$ cat src/rtl/if_fetch_unit.sv
// ---------------------------------------------------------------------------
// if_fetch_unit
//
// Instruction-fetch stage feeding the decode stage. Owns the fetch PC,
// issues single-word reads to instruction memory over a req/ack handshake,
// buffers returned words in a small prefetch queue and presents the head
// instruction (with its address + 4) to decode. Honours the hazard stall
// (freeze) and redirects coming back from the execute stage.
//
// Parameters
//   DEPTH     prefetch queue entries (power of two, >= 2)
//   RESET_PC  first fetch address after reset
//
// Ports
//   clk           in   rising-edge clock
//   rst           in   asynchronous reset, active-low
//   freeze        in   hazard stall: head instruction is not consumed
//   branch_taken  in   redirect request from EXE (flushes the queue)
//   branch_addr   in   redirect target, word aligned
//   imem_req      out  memory read request (held until acknowledged)
//   imem_addr     out  memory read address, stable while imem_req=1
//   imem_ack      in   read complete, imem_rdata valid this cycle
//   imem_rdata    in   read data
//   Instruction   out  head instruction, 0 when inst_valid=0
//   PC            out  head instruction address + 4, 0 when inst_valid=0
//   inst_valid    out  prefetch queue non-empty
// ---------------------------------------------------------------------------
module if_fetch_unit #(
    parameter int          DEPTH    = 4,
    parameter logic [31:0] RESET_PC = 32'h0000_0000
) (
    input  logic        clk,
    input  logic        rst,
    input  logic        freeze,
    input  logic        branch_taken,
    input  logic [31:0] branch_addr,
    output logic        imem_req,
    output logic [31:0] imem_addr,
    input  logic        imem_ack,
    input  logic [31:0] imem_rdata,
    output logic [31:0] Instruction,
    output logic [31:0] PC,
    output logic        inst_valid
);

    localparam int PTR_W = $clog2(DEPTH);
    localparam int CNT_W = PTR_W + 1;
    localparam logic [CNT_W-1:0] DEPTH_C = CNT_W'(DEPTH);

    typedef enum logic [1:0] {
        IDLE = 2'd0,
        WAIT = 2'd1,
        DROP = 2'd2
    } fetchState_e;

    fetchState_e       state_q,    state_d;
    logic [31:0]       fetchPc_q,  fetchPc_d;
    logic [31:0]       reqAddr_q,  reqAddr_d;
    logic [CNT_W-1:0]  count_q,    count_d;
    logic [PTR_W-1:0]  headPtr_q,  headPtr_d;
    logic [PTR_W-1:0]  tailPtr_q,  tailPtr_d;

    logic [31:0]       qInstr [DEPTH];
    logic [31:0]       qAddr  [DEPTH];

    logic              push;
    logic              pop;
    logic              hasRoom;

    // Queue head drives decode directly; everything is forced to zero when
    // the queue is empty so decode never sees stale words.
    always_comb begin
        inst_valid  = (count_q != '0);
        Instruction = 32'h0;
        PC          = 32'h0;
        if (inst_valid) begin
            Instruction = qInstr[headPtr_q];
            PC          = qAddr[headPtr_q] + 32'd4;
        end
    end

    assign imem_req  = (state_q != IDLE);
    assign imem_addr = reqAddr_q;

    // A word is only kept when it answers a live (non-dropped) request and
    // no redirect is happening on the same edge. A redirect also blocks the
    // pop, since the head is wrong-path anyway.
    always_comb begin
        push = (state_q == WAIT) && imem_ack && !branch_taken;
        pop  = inst_valid && !freeze && !branch_taken;
    end

    // Occupancy after this edge; the fetch FSM uses it to decide whether
    // another request can be launched without overflowing the queue.
    always_comb begin
        count_d   = count_q + CNT_W'(push) - CNT_W'(pop);
        headPtr_d = headPtr_q + PTR_W'(pop);
        tailPtr_d = tailPtr_q + PTR_W'(push);
        if (branch_taken) begin
            count_d   = '0;
            headPtr_d = '0;
            tailPtr_d = '0;
        end
        hasRoom = (count_d < DEPTH_C);
    end

    // Fetch FSM next state. DROP marks a request that must still complete
    // on the bus (address held) but whose data belongs to the old path.
    always_comb begin
        state_d   = state_q;
        fetchPc_d = fetchPc_q;
        reqAddr_d = reqAddr_q;
        case (state_q)
            IDLE: begin
                if (branch_taken) begin
                    fetchPc_d = branch_addr;
                    reqAddr_d = branch_addr;
                    state_d   = WAIT;
                end else if (hasRoom) begin
                    reqAddr_d = fetchPc_q;
                    state_d   = WAIT;
                end
            end
            WAIT: begin
                if (imem_ack) begin
                    if (branch_taken) begin
                        fetchPc_d = branch_addr;
                        reqAddr_d = branch_addr;
                        state_d   = WAIT;
                    end else begin
                        fetchPc_d = reqAddr_q + 32'd4;
                        if (hasRoom) begin
                            reqAddr_d = reqAddr_q + 32'd4;
                            state_d   = WAIT;
                        end else begin
                            state_d   = IDLE;
                        end
                    end
                end else if (branch_taken) begin
                    fetchPc_d = branch_addr;
                    state_d   = DROP;
                end
            end
            DROP: begin
                if (imem_ack) begin
                    if (branch_taken) begin
                        fetchPc_d = branch_addr;
                        reqAddr_d = branch_addr;
                    end else begin
                        reqAddr_d = fetchPc_q;
                    end
                    state_d = WAIT;
                end else if (branch_taken) begin
                    fetchPc_d = branch_addr;
                end
            end
            default: begin
                state_d = IDLE;
            end
        endcase
    end

    // Control registers with asynchronous active-low reset.
    always_ff @(posedge clk or negedge rst) begin
        if (!rst) begin
            state_q   <= IDLE;
            fetchPc_q <= RESET_PC;
            reqAddr_q <= 32'h0;
            count_q   <= '0;
            headPtr_q <= '0;
            tailPtr_q <= '0;
        end else begin
            state_q   <= state_d;
            fetchPc_q <= fetchPc_d;
            reqAddr_q <= reqAddr_d;
            count_q   <= count_d;
            headPtr_q <= headPtr_d;
            tailPtr_q <= tailPtr_d;
        end
    end

    // Queue storage needs no reset: entries are only visible through the
    // count, which is reset.
    always_ff @(posedge clk) begin
        if (push) begin
            qInstr[tailPtr_q] <= imem_rdata;
            qAddr[tailPtr_q]  <= reqAddr_q;
        end
    end

endmodule

$ cat config.mk
export PLATFORM = ihp-sg13g2
export DESIGN_NAME = if_fetch_unit
export DESIGN_NICKNAME = d
export VERILOG_FILES = /design/src/rtl/if_fetch_unit.sv
export SDC_FILE = /design/constraint.sdc
export NUM_CORES = 1
export LEC_CHECK = 0
export BUFFER_PORTS_ARGS = -buffer_cell sg13g2_buf_2
export CAP_MARGIN = 15
export CORE_MARGIN = 20
export CORE_UTILIZATION = 54
export CTS_CLUSTER_SIZE = 8
export DETAILED_ROUTE_END_ITERATION = 6
export MAX_ROUTING_LAYER = Metal4
export PLACE_DENSITY = 0.76
export SYNTH_ARGS = -nofsm -noshare
export SYNTH_HDL_FRONTEND = slang
export SYNTH_SLANG_ARGS = --single-unit
$ cat constraint.sdc
create_clock -name clk -period 1.41 [get_ports clk]
set_input_delay 0.0705 -clock clk [delete_from_list [all_inputs] [get_ports clk]]
set_output_delay 0.0705 -clock clk [all_outputs]
set_load 0.05 [all_outputs]
==> flow_metrics.py, run 1 <==
metrics = {
    "outcome": {
        "outcome": "finished with violations",
        "violations": "setup timing",
    },
    "route": {
        "wl_metal2_mm": 34.7,
        "via_count": 13054,
        "drc_errors": 0,
        "routedWlPerCell_um": 29.1,
        "wl_metal4_mm": 1.96,
        "final_antenna_net_count": 0,
        "vias_per_cell": 5.94,
        "first_pass_iters": 5,
        "routed_wl_mm": 64.0,
        "drt_iter0_drc": 552,
        "metal3WireLength_mm": 27.4,
    },
    "sta": {
        "hold_viol": 0,
        "worst_pin_slew_ps": 280,
        "fin_skew_ps": 11.2,
        "whs_ps": 38.7,
        "rsz0062_at_grt": "true",
        "setup_ws_ps": -551,
        "maxSlewHeadroom": 0.888,
        "layout_min_cycle_time_ps": 1960,
        "slew_viol_final": 0,
        "fmax_ghz": 0.510,
        "final.setup.tns_ps": -15330,
        "fin_crit_sh": 1.39,
        "drv_fanout": 0,
        "setup_viol": 75,
    },
    "floorplan": {
        "fp.coreArea_sq_um": 55900,
        "nWellTaps": 0,
        "rows": 62,
        "die_x_um": 279,
        "die_area_sq_um": 77700,
        "initial_core_util": 0.550,
        "io_pins": 167,
        "die_y_um": 279,
    },
    "power": {
        "power_frac_clock": 0.209,
        "switching_share": 0.262,
        "ir_worst_vdd_uv": 15500,
        "net-switching-power_mw": 10.4,
        "p_leak_nw": 1300,
        "p_int_mw": 29.3,
        "power_frac_seq": 0.465,
        "power.density_nw_per_um2": 952,
        "comb_power_share": 0.326,
    },
    "placement": {
        "io_buffer_count": 166,
        "gp_congestion": 0.660,
        "dp_cells": 2028,
        "dp_hpwl_mm": 46.8,
    },
    "logic_synthesis": {
        "synthTopCellsByCount": "329 x dfrbpq_1, 268 x mux2_1, 93 x buf_1, 86 x nor2_1, 66 x a21oi_1",
        "ys.flop_type": "dfrbpq_1",
        "syn_avg_cell_area_sq_um": 21.6,
        "synth_area_leaders": "dfrbpq_1 52%, mux2_1 16%, mux4_1 7.9%",
        "yosys.area.top_type": "dfrbpq_1",
        "yosys_warnings": 1,
        "yosysSeqAreaShare": 0.524,
        "synth_top_cell_area_share": 0.524,
        "ys_types": 36,
        "synth.ff_latch_count": 329,
        "yosysMostFrequentCell": "dfrbpq_1",
        "syn-cell-area_sq_um": 30800,
        "syn_inst": 1427,
    },
    "critical_path": {
        "critPathKind": "reg2out",
        "cp_data_required_time_ps": 1340,
        "cp.arrival_ps": 1890,
        "path_cells": "buf_8 -> mux4_1 -> nand3_1 -> buf_1 -> nor2_2 -> nand4_1 -> buf_4 -> o21ai_1 -> a21oi_2 -> buf_8",
        "crit_buf_inv": 4,
        "cp-start-kind": "flip-flop",
        "slowest_stage": "dfrbpq_2",
        "critical_path.top_delay_family": "buffers and inverters",
        "slowest_delay_ps": 220,
        "endpoint_kind": "output pin",
        "crit_top_cell": "buf_8",
        "path_max_fanout": 7,
    },
    "clocking": {
        "clock_path_buffers": 3,
        "cts_buffers": 51,
        "clkLatencyLatePin_ps": 320,
        "cts_root_buf": "buf_8",
        "clk_pin_slew_ps": 30,
        "clock-sinks": 329,
        "tritoncts": "built",
        "cts_htree_levels": 3,
    },
    "final_layout": {
        "drive_gt1_frac": 0.229,
        "area_growth_pct": 35.5,
        "nNetsFinal": 2262,
        "fin_util": 0.746,
        "diodes": 0,
        "final_cell_count_no_fill": 2199,
    },
    "global_routing": {
        "grt_overflow": 0,
        "grt_pass1_vias": 13665,
        "antenna_found_initial": 0,
        "grt_max_degree": 9,
        "grt_first_pass_wirelength_mm": 96.5,
        "grt_usage": 0.144,
    },
    "worst_hold_path": {
        "hp-class": "in2reg",
    },
    "flow_run": {
        "maxCapViolations": 0,
    },
}
[layout by cell type, fill, tap and decap left out, drive strengths merged, types with 54 or more instances in the layout]
master         n
a21oi         67
buf          604
dfrbpq       329
dlygate4sd3   64
mux2         268
mux4          64
nand2         61
nor2          87
nor2b         54
o21ai         65
tiehi        256
[cell families after synthesis]
kind of cell | count (synthesis) | share of synthesized area
XOR/XNOR | 59 | 0.0278
flip-flops | 329 | 0.524
multiplexers | 332 | 0.237
buffers and inverters | 185 | 0.0536
other | 1 | 0.000236
AO/OA/AOI/OAI | 190 | 0.0623
AND/OR/NAND/NOR | 331 | 0.0951
[path summary, 6_finish.rpt]
| path | start | end | slack (ps) | depth (start not counted) |
|---|---|---|---|---|
| setup / recovery | headPtr_q[0]$_DFF_PN0_ | PC[31] | -550 | 10 |
| hold / removal | branch_addr[28] | fetchPc_q[28]$_DFFE_PN0P_ | 40 | 5 |
| setup reg to reg | state_q[1]$_DFFE_PN0P_ | imem_addr[10]$_DFFE_PN0P_ | -80 | 12 |
| hold reg to reg | fetchPc_q[4]$_DFFE_PN0P_ | fetchPc_q[4]$_DFFE_PN0P_ | 310 | 2 |
| max in group asynchronous | rst | headPtr_q[0]$_DFF_PN0_ | 590 | 4 |
| min in group asynchronous | rst | fetchPc_q[20]$_DFFE_PN0P_ | 380 | 2 |
[routing by layer]
layer / share of wire / GRT usage / vias up
Metal5: 0 / - / -
Metal4: 0.031 / 0.00227 / 0
Metal3: 0.43 / 0.164 / 353
Metal2: 0.54 / 0.260 / 6011
Metal1: - / - / 6690
[what timing repair did]
item / 4_1_cts / 5_1_grt
gates cloned: 0 / 0
endpoints found under the setup margin: 219 / 237
resized for setup: 143 / 120
endpoints found under the hold margin: 165 / 0
hold buffers: 64 / 0
pin swaps: 21 / 51
setup buffers: 13 / 39
[power groups by stage]
stage	combinational [mW]	sequential (mW)	clock (mW)
final	12.9	18.5	8.28
after global routing	13.8	18.7	8.67
after global placement	10.9	18.5	0
after detailed placement	11.1	18.6	0
after floorplan	7.89	18.6	0
after CTS	12.2	18.5	8.33
[registers in the layout, summed over array words and instances (netlist names)]
name	cells
count_q	3
headPtr_q	2
state_q	2
imem_addr	32
fetchPc_q	32
qInstr	128
tailPtr_q	2
qAddr	128
[metrics by stage]
stage                     cell area [sq um]  total power, mW  setup WS, ps
final                                 41700             39.7          -551
after global routing                  41700             41.2          -678
after global placement                36200             29.3          -259
after detailed placement              36200             29.7          -320
after CTS                             40600             39.0          -577
after floorplan                       33100             26.5          -176
[worst register-to-register path, stage by stage, from the launching register on]
cell and delay (ps):
dfrbpq_2 190, nand3b_1 140, buf_4 110, a21o_1 100, a221oi_1 140, buf_2 120, o21ai_1 90, buf_4 110
buf_8 80, buf_16 80, buf_8 70, buf_1 70, a21oi_1 60
[cell type report]
| class | count | area (sq um) |
|---|---|---|
| inverter | 33 | 180 |
| tie | 256 | 1860 |
| clock inverter | 1 | 5.44 |
| multi-input combinational | 912 | 13500 |
| fill | 2091 | 14200 |
| clock buffer | 58 | 2430 |
| timing repair buffer | 610 | 7610 |
| sequential | 329 | 16200 |
Note: power is estimated with default switching activity, not from simulation.
==> run 2, diff against run 1 <==
--- a/config.mk
+++ b/config.mk
@@ -7,12 +7,12 @@
 export LEC_CHECK = 0
 export BUFFER_PORTS_ARGS = -buffer_cell sg13g2_buf_2
 export CAP_MARGIN = 15
-export CORE_MARGIN = 20
-export CORE_UTILIZATION = 54
+export CORE_UTILIZATION = 59
 export CTS_CLUSTER_SIZE = 8
 export DETAILED_ROUTE_END_ITERATION = 6
+export HOLD_SLACK_MARGIN = 0.12
 export MAX_ROUTING_LAYER = Metal4
-export PLACE_DENSITY = 0.76
+export PLACE_DENSITY = 0.79
 export SYNTH_ARGS = -nofsm -noshare
 export SYNTH_HDL_FRONTEND = slang
 export SYNTH_SLANG_ARGS = --single-unit
==> constraint.sdc (replaced) <==
create_clock -name clk -period 2.2 [get_ports clk]
set_input_delay 0.11 -clock clk [delete_from_list [all_inputs] [get_ports clk]]
set_output_delay 0.11 -clock clk [all_outputs]
set_load 0.05 [all_outputs]
==> run 2 against run 1 <==
Effect of this change: the flow still finishes with violations (setup timing); sequential share of layout area rose by 3.6 points; power fell by 40%; register-to-register slack improved by 340 ps; clock skew decreased by 4.2 ps; critical path type unchanged; sequential power down 35%; first-iteration DRC count rose by 32%; global-route usage increased by 1.5 points; utilization shrank 0.92 points; hold slack better by 120 ps; largest power group unchanged; critical path depth is 1 lower.
==> flow_metrics.py, run 2 (synthesized netlist as in run 1, its figures left out) <==
metrics = {
    "outcome": {
        "outcome": "finished with violations",
        "violations": "setup timing",
    },
    "power": {
        "p_leak_nw": 1160,
        "fin_total_pwr_mw": 23.9,
        "ir_worst_vdd_uv": 7740,
        "power.density_nw_per_um2": 628,
    },
    "sta": {
        "maxSlewHeadroom": 0.808,
        "fmax_ghz": 0.453,
        "layout_min_cycle_time_ps": 2210,
        "worst_pin_slew_ps": 481,
        "setup_viol": 1,
        "drv_fanout": 0,
        "rsz0062_at_grt": "true",
        "setup_ws_ps": -9.71,
        "fin_skew_ps": 6.99,
        "fin_crit_sh": 1.00,
        "hold_viol": 0,
        "slew_viol_final": 0,
    },
    "placement": {
        "gp_congestion": 0.639,
        "dp_hpwl_mm": 45.7,
        "io_buffer_count": 166,
        "placed_cell_area_sq_um": 34100,
        "dp_cells": 1878,
        "place_ws_ps": 61.6,
    },
    "clocking": {
        "tritoncts": "built",
        "clock_path_buffers": 3,
        "cts_htree_levels": 3,
        "cts_buffers": 51,
        "clock-sinks": 329,
        "clk_pin_slew_ps": 30,
        "clkLatencyLatePin_ps": 320,
        "cts_root_buf": "buf_8",
    },
    "final_layout": {
        "fin_area_sq_um": 38100,
        "final_common_cell": "dfrbpq_1",
        "final_cell_mix": "328 x dfrbpq_1, 268 x mux2_1, 256 x tiehi",
        "reg_top3": "qAddr x128, qInstr x128",
        "nNetsFinal": 2090,
        "drive_gt1_frac": 0.137,
        "diodes": 0,
        "final_cell_count_no_fill": 2027,
        "area_growth_pct": 23.8,
    },
    "critical_path": {
        "slowest_delay_ps": 270,
        "crit_top_cell": "nand4_1",
        "slowest_stage": "nand4_1",
        "critPathKind": "reg2out",
        "path_max_fanout": 8,
        "cp-start-kind": "flip-flop",
        "cp.arrival_ps": 2100,
        "path_cells": "buf_16 -> mux4_1 -> nand4_1 -> nor3_2 -> nand4_1 -> buf_2 -> or3_1 -> a21oi_1 -> buf_4",
        "endpoint_kind": "output pin",
        "cp_data_required_time_ps": 2090,
    },
    "global_routing": {
        "grt_pass1_vias": 13135,
        "grt_usage": 0.159,
        "grt_max_degree": 9,
        "grt_overflow": 0,
        "antenna_found_initial": 0,
        "grt_first_pass_wirelength_mm": 94.7,
    },
    "floorplan": {
        "rows": 60,
        "io_pins": 167,
        "initial_core_util": 0.595,
        "fp.coreArea_sq_um": 51700,
        "die_x_um": 263,
        "nWellTaps": 0,
        "die_area_sq_um": 69400,
        "die_y_um": 263,
    },
    "route": {
        "final_antenna_net_count": 0,
        "first_pass_iters": 5,
        "drt_iter0_drc": 731,
        "routed_wl_mm": 61.8,
        "vias_per_cell": 6.13,
        "routedWlPerCell_um": 30.5,
        "drc_errors": 0,
        "via_count": 12429,
    },
    "worst_hold_path": {
        "hp-class": "in2reg",
    },
    "flow_run": {
        "maxCapViolations": 0,
    },
}
-- run 2: cell types whose count changed in the layout (fill, tap and decap cells not counted), sizes merged --
cell / before / now
dlygate4sd3: 64 / 67
buf: 604 / 429
-- run 2: per-stage QoR --
| stage | util | TNS (ps) | hold slack [ps] |
|---|---|---|---|
| after floorplan | - | 0 | 207 |
| after detailed placement | 0.660 | 0 | 291 |
| after CTS | 0.734 | -5.90 | 121 |
| after global placement | 0.660 | 0 | 291 |
| after global routing | 0.737 | -511 | 165 |
| final | 0.737 | -9.71 | 158 |
-- run 2: worst max-delay path, delay by kind of cell, from the launching register on --
family	cells	cell delay (ps)
flops	1	210
simple gates	4	790
compound gates	1	90
mux	1	250
buf+inv	3	430
-- run 2: metal layers --
layer | up-vias | wire length, um | GRT usage
Metal2 | 5733 | 32100 | 0.284
Metal3 | 374 | 27500 | 0.185
Metal1 | 6322 | - | -
Metal5 | - | 0 | -
Metal4 | 0 | 2170 | 0.00199
-- run 2: final timing paths --
check	end	startpoint	cells past startpoint	slack [ps]
min reg2reg	qAddr[0][23]$_DFFE_PP_	qAddr[0][23]$_DFFE_PP_	1	320
max	PC[30]	headPtr_q[0]$_DFF_PN0_	9	-10
min	imem_addr[4]$_DFFE_PN0P_	branch_addr[4]	5	160
max in group asynchronous	fetchPc_q[19]$_DFFE_PN0P_	rst	5	1100
min in group asynchronous	fetchPc_q[23]$_DFFE_PN0P_	rst	2	410
max reg2reg	qInstr[2][10]$_DFFE_PP_	state_q[1]$_DFFE_PN0P_	8	260
-- run 2: final cells by class --
class | count | area, sq um
clock buffer | 58 | 2430
clock inverter | 1 | 5.44
fill | 2044 | 13600
inverter | 33 | 180
multi-input combinational | 912 | 13000
sequential | 329 | 16100
tie | 256 | 1860
timing repair buffer | 438 | 4480
-- run 2: repair_timing --
action,in CTS,in global routing
pin swaps,10,10
hold buffers,67,0
setup buffers,17,8
resized for setup,28,14
hold endpoints to repair,188,0
endpoints found under the setup margin,33,26
-- run 2: power by group --
part / switching (mW) / total (mW) / internal, mW
clock: 1.77 / 5.29 / 3.52
sequential: 1.00 / 12.0 / 11.0
combinational: 3.51 / 6.66 / 3.15
==> run 3, diff against run 2 <==
--- a/config.mk
+++ b/config.mk
@@ -7,7 +7,9 @@
 export LEC_CHECK = 0
 export BUFFER_PORTS_ARGS = -buffer_cell sg13g2_buf_2
 export CAP_MARGIN = 15
-export CORE_UTILIZATION = 59
+export CELL_PAD_IN_SITES_DETAIL_PLACEMENT = 0
+export CELL_PAD_IN_SITES_GLOBAL_PLACEMENT = 1
+export CORE_UTILIZATION = 50
 export CTS_CLUSTER_SIZE = 8
 export DETAILED_ROUTE_END_ITERATION = 6
 export HOLD_SLACK_MARGIN = 0.12
==> run 3 against run 2 <==
Effect of this change: the run now ends clean; global-route usage down 2.3 points; clock skew rose by 2.7 ps; design area increased by 0.60%; die area up 16%; utilization down 11 points; critical path type unchanged; largest cell class unchanged; highest routed layer unchanged.
==> flow_metrics.py, run 3 (synthesized netlist as in run 1, its figures left out) <==
metrics = {
    "outcome": {
        "outcome": "completed",
    },
    "sta": {
        "layout_min_cycle_time_ps": 2180,
        "fin_crit_sh": 0.992,
        "setup_viol": 0,
        "fin_skew_ps": 9.73,
        "rsz0062_at_grt": "true",
        "final.setup.tns_ps": 0,
        "hold_viol": 0,
        "drv_fanout": 0,
        "maxSlewHeadroom": 0.852,
        "setup_ws_ps": 17.4,
        "fmax_ghz": 0.458,
        "worst_pin_slew_ps": 372,
        "slew_viol_final": 0,
    },
    "final_layout": {
        "fin_area_sq_um": 38300,
        "final_common_cell": "dfrbpq_1",
        "drive_gt1_frac": 0.144,
        "nNetsFinal": 2102,
        "fin_util": 0.630,
        "area_growth_pct": 24.6,
        "reg_top3": "qAddr x128, qInstr x128",
        "diodes": 0,
        "final_cell_mix": "327 x dfrbpq_1, 268 x mux2_1, 256 x tiehi",
    },
    "clocking": {
        "cts_buffers": 51,
        "tritoncts": "built",
        "cts_root_buf": "buf_8",
        "clock-sinks": 329,
        "cts_htree_levels": 3,
        "clk_pin_slew_ps": 30,
        "clkLatencyLatePin_ps": 320,
        "clock_path_buffers": 3,
    },
    "worst_hold_path": {
        "min_path_cells": 5,
        "hp-class": "in2reg",
        "hold_start": "branch_addr[4]",
        "min_to": "imem_addr[4]$_DFFE_PN0P_",
    },
    "flow_run": {
        "maxCapViolations": 0,
    },
    "placement": {
        "io_buffer_count": 166,
        "gp_congestion": 0.612,
        "place_ws_ps": -17.4,
        "placed_cell_area_sq_um": 34200,
        "dp_hpwl_mm": 46.0,
    },
    "critical_path": {
        "r2r_cells": 9,
        "endpoint_kind": "output pin",
        "r2r_end": "qInstr[2][4]$_DFFE_PP_",
        "crit_top_cell": "buf_8",
        "cp-start-kind": "flip-flop",
        "cp.arrival_ps": 2070,
        "cp_data_required_time_ps": 2090,
        "worst-r2r-setup-slack_ps": 230,
        "path_max_fanout": 7,
        "critPathKind": "reg2out",
        "r2r_start": "state_q[0]$_DFFE_PN0P_",
        "startpoint": "headPtr_q[0]$_DFF_PN0_",
        "slowest_stage": "nand4_1",
        "path_cells": "buf_8 -> buf_8 -> mux4_1 -> nand4_1 -> nor3_2 -> nand4_1 -> buf_4 -> or3_1 -> a21oi_2 -> buf_8",
        "slowest_delay_ps": 280,
    },
    "route": {
        "routedWlPerCell_um": 30.0,
        "via_count": 12125,
        "first_pass_iters": 5,
        "drt_iter0_drc": 609,
        "vias_per_cell": 5.95,
        "drc_errors": 0,
        "routed_wl_mm": 61.2,
        "final_antenna_net_count": 0,
    },
    "floorplan": {
        "fp.coreArea_sq_um": 60900,
        "initial_core_util": 0.506,
        "die_y_um": 283,
        "nWellTaps": 0,
        "io_pins": 167,
        "die_x_um": 283,
        "die_area_sq_um": 80100,
        "rows": 65,
    },
    "global_routing": {
        "grt_pass1_vias": 13277,
        "grt_first_pass_wirelength_mm": 94.1,
        "antenna_found_initial": 0,
        "grt_overflow": 0,
        "grt_max_degree": 9,
        "grt_usage": 0.136,
    },
    "power": {
        "ir_worst_vdd_uv": 7620,
        "fin_total_pwr_mw": 23.9,
        "comb_power_share": 0.280,
        "p_leak_nw": 1690,
        "switching_share": 0.262,
        "power_frac_clock": 0.222,
        "power_frac_seq": 0.498,
        "net-switching-power_mw": 6.26,
        "power.density_nw_per_um2": 625,
        "p_int_mw": 17.7,
    },
}
## run 3: changes by cell type in the layout (fill, tap and decap cells not counted), sizes merged
| cell | before | now |
|---|---|---|
| buf | 429 | 441 |
## run 3: through the flow
step,hold slack (ps),instances
floorplan,207,1682
global placement,288,1875
detailed placement,295,1875
CTS,122,2028
global route,146,2039
finish,149,2039
## run 3: layer usage
| metal | global-route usage | wire length, um | vias up | part of all wire |
|---|---|---|---|---|
| Metal5 | - | 0 | - | 0 |
| Metal4 | 0.00348 | 1430 | 0 | 0.023 |
| Metal3 | 0.166 | 28200 | 165 | 0.46 |
| Metal2 | 0.232 | 31600 | 5606 | 0.52 |
| Metal1 | - | - | 6354 | - |
## run 3: what timing repair did
action                                 4_1_cts  5_1_grt
setup buffers                               27       15
endpoints found under the hold margin      187        0
cloned                                       0        0
gates resized for setup                     27       29
hold buffers                                67        0
pin swaps                                    9        9
setup endpoints to repair                   32       47
## run 3: worst max-delay path by stage
stage,to,slack [ps],cells past startpoint
final,PC[30],20,10
after global routing,PC[30],-100,10
after CTS,PC[30],-20,10
after detailed placement,PC[31],-20,10
after global placement,PC[30],20,10
after floorplan,Instruction[10],370,7
## run 3: cell type report
cell class	instances	area, sq um
clock inverter	1	5.44
multi-input combinational	912	13100
clock buffer	58	2430
timing repair buffer	450	4680
sequential	329	16100
inverter	33	180
fill	2904	22500
tie	256	1860
## run 3: power by group through the flow
stage	registers, mW	logic (mW)	clock network, mW
6_report	11.9	6.71	5.31
5_1_grt	12.1	7.23	5.57
4_1_cts	11.9	6.63	5.35
3_5_place_dp	12.0	6.37	0
3_3_place_gp	11.9	6.29	0
2_1_floorplan	11.9	4.70	0
## run 3: critical path, delay by kind of cell (launching register included)
kind	cells	cell delay [ps]
AOI/OAI and AO/OA	1	90
buffers and inverters	4	460
DFF	1	200
muxes	1	210
and+or+nand+nor	4	800
